`src/rtl/npi_req_issue_if.sv`:
```
// NPI request-issue bundle: request-queue head, NPI address phase and read-tag reporting.
// The master modport is the issue stage and the slave modport is its environment.
interface npi_req_issue_if #(
    parameter int unsigned C_PI_ADDR_WIDTH = 32
);
    logic                       InitDone;
    logic                       ReqEmpty;
    logic                       ReqRNW;
    logic [3:0]                 ReqSize;
    logic [C_PI_ADDR_WIDTH-1:0] ReqAddr;
    logic [2:0]                 ReqId;
    logic                       ReqPop;
    logic                       PIM_AddrReq;
    logic                       PIM_RNW;
    logic [3:0]                 PIM_Size;
    logic [C_PI_ADDR_WIDTH-1:0] PIM_Addr;
    logic                       PIM_AddrAck;
    logic                       RdDone;
    logic [2:0]                 RdId;
    logic                       RdIdValid;
    logic [2:0]                 RdOutstanding;
    logic                       RdErr;

    modport master (
        input  InitDone, ReqEmpty, ReqRNW, ReqSize, ReqAddr, ReqId, PIM_AddrAck, RdDone,
        output ReqPop, PIM_AddrReq, PIM_RNW, PIM_Size, PIM_Addr,
               RdId, RdIdValid, RdOutstanding, RdErr
    );

    modport slave (
        output InitDone, ReqEmpty, ReqRNW, ReqSize, ReqAddr, ReqId, PIM_AddrAck, RdDone,
        input  ReqPop, PIM_AddrReq, PIM_RNW, PIM_Size, PIM_Addr,
               RdId, RdIdValid, RdOutstanding, RdErr
    );
endinterface

```
`src/rtl/npi_req_issue.sv`:
```
// NPI address-phase issue stage: pops queued requests, holds them until ack, limits
// outstanding reads and keeps an in-order Id FIFO for the read data path.
module npi_req_issue #(
    parameter int unsigned C_PI_ADDR_WIDTH      = 32,
    parameter int unsigned C_MAX_RD_OUTSTANDING = 4
) (
    input  logic            Clk,
    input  logic            Rst,
    npi_req_issue_if.master Bus
);
    localparam int unsigned ID_W   = 3;
    localparam int unsigned SIZE_W = 4;
    localparam int unsigned CNT_W  = 3;
    localparam int unsigned PTR_W  = (C_MAX_RD_OUTSTANDING > 1) ? $clog2(C_MAX_RD_OUTSTANDING) : 1;
    localparam logic [PTR_W-1:0] PTR_LAST = PTR_W'(C_MAX_RD_OUTSTANDING - 1);
    localparam logic [CNT_W:0]   CNT_MAX  = (CNT_W + 1)'(C_MAX_RD_OUTSTANDING);

    typedef enum logic {IDLE, REQ} state_t;

    state_t                     state;
    state_t                     stateNxt;
    logic                       reqPop;
    logic                       issueOk;
    logic                       addrAck;
    logic [CNT_W:0]             rdCntEff;

    logic                       addrReqQ;
    logic                       rnwQ;
    logic [SIZE_W-1:0]          sizeQ;
    logic [C_PI_ADDR_WIDTH-1:0] addrQ;
    logic [ID_W-1:0]            pendIdQ;

    logic [ID_W-1:0]            tagMem [C_MAX_RD_OUTSTANDING];
    logic [PTR_W-1:0]           rdPtr;
    logic [PTR_W-1:0]           wrPtr;
    logic [PTR_W-1:0]           rdPtrNxt;
    logic [CNT_W-1:0]           rdCnt;
    logic [CNT_W-1:0]           rdCntNxt;
    logic                       tagPush;
    logic                       tagPop;
    logic [ID_W-1:0]            headNxt;
    logic [ID_W-1:0]            rdIdQ;
    logic                       rdIdValidQ;
    logic                       rdErrQ;

    function automatic logic [PTR_W-1:0] ptrInc(input logic [PTR_W-1:0] p);
        return (p == PTR_LAST) ? '0 : p + PTR_W'(1);
    endfunction

    // A read still waiting for ack counts against the limit, so the ack cycle sees the post-push count
    assign rdCntEff = {1'b0, rdCnt} + (CNT_W + 1)'((state == REQ) && rnwQ);
    assign issueOk  = Bus.InitDone && !Bus.ReqEmpty && (!Bus.ReqRNW || (rdCntEff < CNT_MAX));
    assign addrAck  = (state == REQ) && Bus.PIM_AddrAck;

    always_ff @(posedge Clk) begin
        if (Rst) state <= IDLE;
        else     state <= stateNxt;
    end

    always_comb begin
        stateNxt = state;
        case (state)
            IDLE:    if (issueOk) stateNxt = REQ;
            REQ:     if (Bus.PIM_AddrAck && !issueOk) stateNxt = IDLE;
            default: stateNxt = IDLE;
        endcase
    end

    // Pop only when the address slot is free or being freed by this cycle's ack
    always_comb begin
        reqPop = 1'b0;
        case (state)
            IDLE:    reqPop = issueOk;
            REQ:     reqPop = Bus.PIM_AddrAck && issueOk;
            default: reqPop = 1'b0;
        endcase
        if (Rst) reqPop = 1'b0;
    end

    always_ff @(posedge Clk) begin
        if (Rst) begin
            addrReqQ <= 1'b0;
            rnwQ     <= 1'b0;
            sizeQ    <= '0;
            addrQ    <= '0;
            pendIdQ  <= '0;
        end else if (reqPop) begin
            addrReqQ <= 1'b1;
            rnwQ     <= Bus.ReqRNW;
            sizeQ    <= Bus.ReqSize;
            addrQ    <= C_PI_ADDR_WIDTH'(Bus.ReqAddr);
            pendIdQ  <= Bus.ReqId;
        end else if (addrAck) begin
            addrReqQ <= 1'b0;
        end
    end

    assign tagPush  = addrAck && rnwQ;
    assign tagPop   = Bus.RdDone && (rdCnt != '0);
    assign rdCntNxt = rdCnt + CNT_W'(tagPush) - CNT_W'(tagPop);
    assign rdPtrNxt = tagPop ? ptrInc(rdPtr) : rdPtr;

    // Next head: bypass the Id being pushed when it becomes the head this same edge
    always_comb begin
        headNxt = '0;
        if (rdCntNxt != '0) begin
            if (tagPush && (rdPtrNxt == wrPtr)) headNxt = pendIdQ;
            else                                headNxt = tagMem[rdPtrNxt];
        end
    end

    always_ff @(posedge Clk) begin
        if (tagPush) tagMem[wrPtr] <= pendIdQ;
    end

    always_ff @(posedge Clk) begin
        if (Rst) begin
            rdPtr      <= '0;
            wrPtr      <= '0;
            rdCnt      <= '0;
            rdIdQ      <= '0;
            rdIdValidQ <= 1'b0;
            rdErrQ     <= 1'b0;
        end else begin
            if (tagPush) wrPtr <= ptrInc(wrPtr);
            rdPtr      <= rdPtrNxt;
            rdCnt      <= rdCntNxt;
            rdIdQ      <= headNxt;
            rdIdValidQ <= (rdCntNxt != '0);
            if (Bus.RdDone && (rdCnt == '0)) rdErrQ <= 1'b1;
        end
    end

    assign Bus.ReqPop        = reqPop;
    assign Bus.PIM_AddrReq   = addrReqQ;
    assign Bus.PIM_RNW       = rnwQ;
    assign Bus.PIM_Size      = sizeQ;
    assign Bus.PIM_Addr      = addrQ;
    assign Bus.RdId          = rdIdQ;
    assign Bus.RdIdValid     = rdIdValidQ;
    assign Bus.RdOutstanding = rdCnt;
    assign Bus.RdErr         = rdErrQ;
endmodule

```
`src/flat_wrapper.sv`:
```
// flat-port wrapper written by rule: the top's interface ports become plain ports
module npi_req_issue_flat 
#(
    parameter int unsigned C_PI_ADDR_WIDTH      = 32,
    parameter int unsigned C_MAX_RD_OUTSTANDING = 4
)
  (Clk, Rst, Bus_InitDone, Bus_ReqEmpty, Bus_ReqRNW, Bus_ReqSize, Bus_ReqAddr, Bus_ReqId, Bus_PIM_AddrAck, Bus_RdDone, Bus_ReqPop, Bus_PIM_AddrReq, Bus_PIM_RNW, Bus_PIM_Size, Bus_PIM_Addr, Bus_RdId, Bus_RdIdValid, Bus_RdOutstanding, Bus_RdErr);
  npi_req_issue_if #(.C_PI_ADDR_WIDTH(C_PI_ADDR_WIDTH)) Bus_i ();
  input  logic Clk;
  input  logic Rst;
  input wire logic [$bits(Bus_i.InitDone)-1:0] Bus_InitDone;
  input wire logic [$bits(Bus_i.ReqEmpty)-1:0] Bus_ReqEmpty;
  input wire logic [$bits(Bus_i.ReqRNW)-1:0] Bus_ReqRNW;
  input wire logic [$bits(Bus_i.ReqSize)-1:0] Bus_ReqSize;
  input wire logic [$bits(Bus_i.ReqAddr)-1:0] Bus_ReqAddr;
  input wire logic [$bits(Bus_i.ReqId)-1:0] Bus_ReqId;
  input wire logic [$bits(Bus_i.PIM_AddrAck)-1:0] Bus_PIM_AddrAck;
  input wire logic [$bits(Bus_i.RdDone)-1:0] Bus_RdDone;
  output wire logic [$bits(Bus_i.ReqPop)-1:0] Bus_ReqPop;
  output wire logic [$bits(Bus_i.PIM_AddrReq)-1:0] Bus_PIM_AddrReq;
  output wire logic [$bits(Bus_i.PIM_RNW)-1:0] Bus_PIM_RNW;
  output wire logic [$bits(Bus_i.PIM_Size)-1:0] Bus_PIM_Size;
  output wire logic [$bits(Bus_i.PIM_Addr)-1:0] Bus_PIM_Addr;
  output wire logic [$bits(Bus_i.RdId)-1:0] Bus_RdId;
  output wire logic [$bits(Bus_i.RdIdValid)-1:0] Bus_RdIdValid;
  output wire logic [$bits(Bus_i.RdOutstanding)-1:0] Bus_RdOutstanding;
  output wire logic [$bits(Bus_i.RdErr)-1:0] Bus_RdErr;
  assign Bus_i.InitDone = Bus_InitDone;
  assign Bus_i.ReqEmpty = Bus_ReqEmpty;
  assign Bus_i.ReqRNW = Bus_ReqRNW;
  assign Bus_i.ReqSize = Bus_ReqSize;
  assign Bus_i.ReqAddr = Bus_ReqAddr;
  assign Bus_i.ReqId = Bus_ReqId;
  assign Bus_i.PIM_AddrAck = Bus_PIM_AddrAck;
  assign Bus_i.RdDone = Bus_RdDone;
  assign Bus_ReqPop = Bus_i.ReqPop;
  assign Bus_PIM_AddrReq = Bus_i.PIM_AddrReq;
  assign Bus_PIM_RNW = Bus_i.PIM_RNW;
  assign Bus_PIM_Size = Bus_i.PIM_Size;
  assign Bus_PIM_Addr = Bus_i.PIM_Addr;
  assign Bus_RdId = Bus_i.RdId;
  assign Bus_RdIdValid = Bus_i.RdIdValid;
  assign Bus_RdOutstanding = Bus_i.RdOutstanding;
  assign Bus_RdErr = Bus_i.RdErr;
  npi_req_issue #(.C_PI_ADDR_WIDTH(C_PI_ADDR_WIDTH), .C_MAX_RD_OUTSTANDING(C_MAX_RD_OUTSTANDING)) u_core (.Clk(Clk), .Rst(Rst), .Bus(Bus_i));
endmodule
```
`config.mk`:
```
export PLATFORM = ihp-sg13g2
export DESIGN_NAME = npi_req_issue_flat
export DESIGN_NICKNAME = d
export VERILOG_FILES = /design/src/rtl/npi_req_issue_if.sv /design/src/rtl/npi_req_issue.sv /design/src/flat_wrapper.sv
export SDC_FILE = /design/constraint.sdc
export NUM_CORES = 1
export LEC_CHECK = 0
export BUFFER_PORTS_ARGS = -buffer_cell sg13g2_buf_2
export CAP_MARGIN = 20
export CORE_ASPECT_RATIO = 0.8
export CORE_MARGIN = 25
export CORE_UTILIZATION = 45
export CTS_CLUSTER_SIZE = 7
export DETAILED_ROUTE_END_ITERATION = 16
export GPL_TIMING_DRIVEN = 0
export PLACE_DENSITY_LB_ADDON = 0.25
export SYNTH_ARGS = -nofsm -noshare
export SYNTH_HDL_FRONTEND = slang
export SYNTH_SLANG_ARGS = --single-unit
```
`constraint.sdc`:
```
create_clock -name Clk -period 1.3 [get_ports Clk]
set_input_delay 0 -clock Clk [delete_from_list [all_inputs] [get_ports Clk]]
set_output_delay 0 -clock Clk [all_outputs]
set_load 0.005 [all_outputs]
```
==> impl_metrics.tcl <==
set metrics [dict create \
    hold_depth 4 \
    well_tap_count 0 \
    critPathKind "reg2out" \
    hold_start "Bus_ReqAddr[21]" \
    row_count 26 \
    die-area_mm2 0.02718 \
    diodes 0 \
    portBuffers 90 \
    hold_ws_ps 218.1 \
    min_to "u_core.Bus.PIM_Addr[21]$_SDFFE_PP0P_" \
    synth_comb_area_leader "simple AND/OR/NAND/NOR gates" \
    clk_latency_ps 330 \
    relSlewSlack 0.8967 \
    rsz0062_at_grt "yes" \
    critPathArrivalTime_ps 1390 \
    yosys.area_share.simple 0.2187 \
    p_seq_frac 0.583 \
    synth_top_area_cell "dfrbpq_1" \
    synth_common_cells "nand2_1, dfrbpq_1, a21oi_1" \
    p_leak_nw 284.9 \
    synth_compound_area_frac 0.1080 \
    p_per_area_mw_per_mm2 516.2 \
    syn_to_final_growth_pct 60.49 \
    min_path_type "in2reg" \
    h-tree-depth 4 \
    pin_count 93 \
    clock-sinks 66 \
    dp_hpwl_um 10420 \
    cts-buffers-inserted 17 \
    yosys.area.top_type_share 0.5466 \
    hold_violations 0 \
    antenna_found_initial 0 \
    drv_slew 0 \
    fin_crit_ps 1385 \
    cp-start-kind "flip-flop" \
    grt_pass1_vias 3282 \
    drv_fanout 1 \
    critPathMaxStageDelay_ps 200 \
    coreArea_mm2 0.01255 \
    vias 3324 \
    ys_types 30 \
    layout.nets 649 \
    p_int_mw 4.043 \
    path_cells "buf_16 -> and4_1 -> o21ai_1 -> nand3_1 -> buf_2 -> buf_8 -> buf_16 -> nor2_2 -> buf_2" \
    synth-seq-area-share 0.5466 \
    worst_slack_ps -85.17 \
    globalplace.congestion 0.5334 \
    synth_xor_area_frac 0.009816 \
    violations "max-fanout violations, negative setup slack" \
    ant_nets 0 \
    die_w_um 178.2 \
    fin_util 0.7565 \
    worstMarginPinSlew_ps 258.9 \
    rrSetupSlack_ps -30 \
    grt_overflow 0 \
    die_h_um 152.5 \
    irDropWorstVdd_v 0.006768 \
    outcome "finished, violations left" \
    pre_cts_slack_ps -250.3 \
    critPathTopFamily "buffers and inverters" \
    cp-end-kind "output port" \
    syn-mean-instance-area_um2 17.24 \
    ys.flop_type "dfrbpq_1" \
    period_share 1.066 \
    synth_mux_area_frac 0.04908 \
    root_buffer "buf_4" \
    grt_util_all_layers 0.07355 \
    synthMostInstantiatedCell "nand2_1" \
    grt_pass1_wl_um 22620 \
    drive_gt1_frac 0.3626 \
    yosysWarnings 1 \
    max_freq_mhz 721.9 \
    drt_first_iter_violations 233 \
    drc 0 \
    yosys-top-cells-area "dfrbpq_1, nand2_1, a21oi_1" \
    comb_power_share 0.094 \
    cts_tree "done" \
    drt-wirelength-per-cell_um 26.98 \
    dr.pass1.iters 4 \
    switching_share 0.1749 \
    clk_pin_slew_ps 30 \
    maxCapViolCount 0 \
    start_util 0.4714 \
    synth_area_mm2 0.005915 \
    switchingPower_mw 0.8573 \
    dp.cells 518 \
    finalSetupViolations 31 \
    power.share.clock 0.323 \
    wirelength_um 16590 \
    r2r_start "u_core.Bus.RdOutstanding[0]$_SDFF_PP0_" \
    ys_ff_latch 66 \
    required_ps 1300 \
    finalClockSkew_ps 5.477 \
    worstPathMaxFanout 7 \
    crit_buf_inv 5 \
    grt_max_degree 17 \
    reg2regPathDepth 10 \
    instances_no_fill 615 \
    clockBufferDepth 2 \
    synthCells 343 \
    worst_r2r_endpoint "u_core.Bus.PIM_Addr[8]$_SDFFE_PP0P_" \
    via_per_inst 5.405 \
    cp_slowest_cell "dfrbpq_2" \
]
area by class of cell:
class | count | area, um^2
sequential | 66 | 3239
fill | 491 | 3055
multi-input combinational | 241 | 2642
timing repair buffer | 178 | 2208
tie | 66 | 479.0
buffer | 25 | 413.7
clock buffer | 17 | 391.9
clock inverter | 14 | 76.20
inverter | 8 | 43.55
flip-flops by register name, indices dropped and copies added (netlist names):
name	flops
u_core.Bus.PIM_Addr	32
u_core.tagMem	12
u_core.Bus.PIM_Size	4
u_core.Bus.RdId	3
u_core.Bus.RdOutstanding	3
u_core.pendIdQ	3
u_core.rdPtr	2
u_core.wrPtr	2
u_core.Bus.PIM_AddrReq	1
u_core.Bus.PIM_RNW	1
u_core.Bus.RdErr	1
u_core.Bus.RdIdValid	1
u_core.state	1
cells in the final DEF (no fill, tap or decap):
master | netlist | final
o21ai_1 | 11 | 11
a221oi_1 | 3 | 3
nor2_1 | 16 | 15
nor2b_1 | 9 | 9
nor4_1 | 6 | 3
mux2_1 | 16 | 16
and2_1 | 1 | 1
and3_1 | 8 | 8
xnor2_1 | 3 | 3
dfrbpq_2 | 0 | 3
or3_1 | 2 | 2
and4_1 | 3 | 3
buf_2 | 6 | 101
nand2_2 | 1 | 35
a21oi_1 | 50 | 17
a21oi_2 | 2 | 35
a21o_1 | 1 | 1
buf_16 | 0 | 10
nor3_2 | 1 | 4
nand2_1 | 88 | 54
dlygate4sd3_1 | 0 | 45
nor4_2 | 0 | 3
nand3_1 | 5 | 5
inv_1 | 8 | 22
buf_4 | 4 | 5
buf_1 | 10 | 34
tiehi | 1 | 66
nor2_2 | 1 | 2
xor2_1 | 1 | 1
nand2b_1 | 1 | 1
nor3_1 | 6 | 3
buf_8 | 7 | 25
nand4_1 | 6 | 6
dfrbpq_1 | 66 | 63
through the flow:
stage	TNS, ps	total power, mW	cell area, um^2
2_1_floorplan	0	2.998	6387
5_1_grt	-3063	5.064	9493
6_report	-537.0	4.901	9493
4_1_cts	-17.12	4.813	8813
3_5_place_dp	-7554	3.135	7348
3_3_place_gp	0	3.115	7203
worst max-delay path by stage:
stage | end | slack, ps | depth (start not counted) | from
global placement | u_core.Bus.RdId[0]$_SDFF_PP0_ | 80 | 6 | u_core.Bus.RdOutstanding[1]$_SDFF_PP0_
global route | Bus_ReqPop | -170 | 9 | u_core.Bus.RdOutstanding[0]$_SDFF_PP0_
floorplan | u_core.Bus.RdId[0]$_SDFF_PP0_ | 260 | 7 | u_core.Bus.RdOutstanding[0]$_SDFF_PP0_
detailed placement | u_core.Bus.RdId[0]$_SDFF_PP0_ | -250 | 9 | u_core.Bus.RdOutstanding[0]$_SDFF_PP0_
CTS | Bus_ReqPop | -20 | 9 | u_core.Bus.RdOutstanding[0]$_SDFF_PP0_
finish | Bus_ReqPop | -90 | 9 | u_core.Bus.RdOutstanding[0]$_SDFF_PP0_
power by group through the flow:
stage	logic [mW]	clock network [mW]	registers [mW]
after floorplan	0.125	0	2.87
after detailed placement	0.256	0	2.88
after global routing	0.497	1.71	2.86
final	0.463	1.58	2.85
after CTS	0.364	1.60	2.85
after global placement	0.240	0	2.88
cells by family (layout without fill, tap and decap cells):
logic type / after synthesis / after routing
AOI/OAI and AO/OA: 67 / 67
xor gates and xnor gates: 4 / 4
buffers and inverters: 35 / 242
DFF: 66 / 66
muxes: 16 / 16
other: 1 / 66
and+or+nand+nor: 154 / 154
layer usage:
metal   global-route usage  routed length [um]  up-vias
Metal1                   -                   -     1683
Metal2              0.1907                9524     1528
Metal3              0.1115                6321      111
Metal4                   0                 715        2
Metal5                   0                  29        -
worst reg2reg max path, stage delays in order, from the launching register on:
cell	delay [ps]
dfrbpq_2	200
buf_16	80
and4_1	80
o21ai_1	170
buf_2	140
and3_1	150
buf_8	110
buf_16	80
buf_16	70
nand2_1	60
a21oi_2	70
what timing repair did:
action                     4_1_cts  5_1_grt
setup endpoints to repair       51       44
gates resized for setup         37       89
hold endpoints to repair        45        0
setup buffers                    7       16
pin swaps                        8       58
hold buffers                    46        0
(Power assumes the default switching activity.)
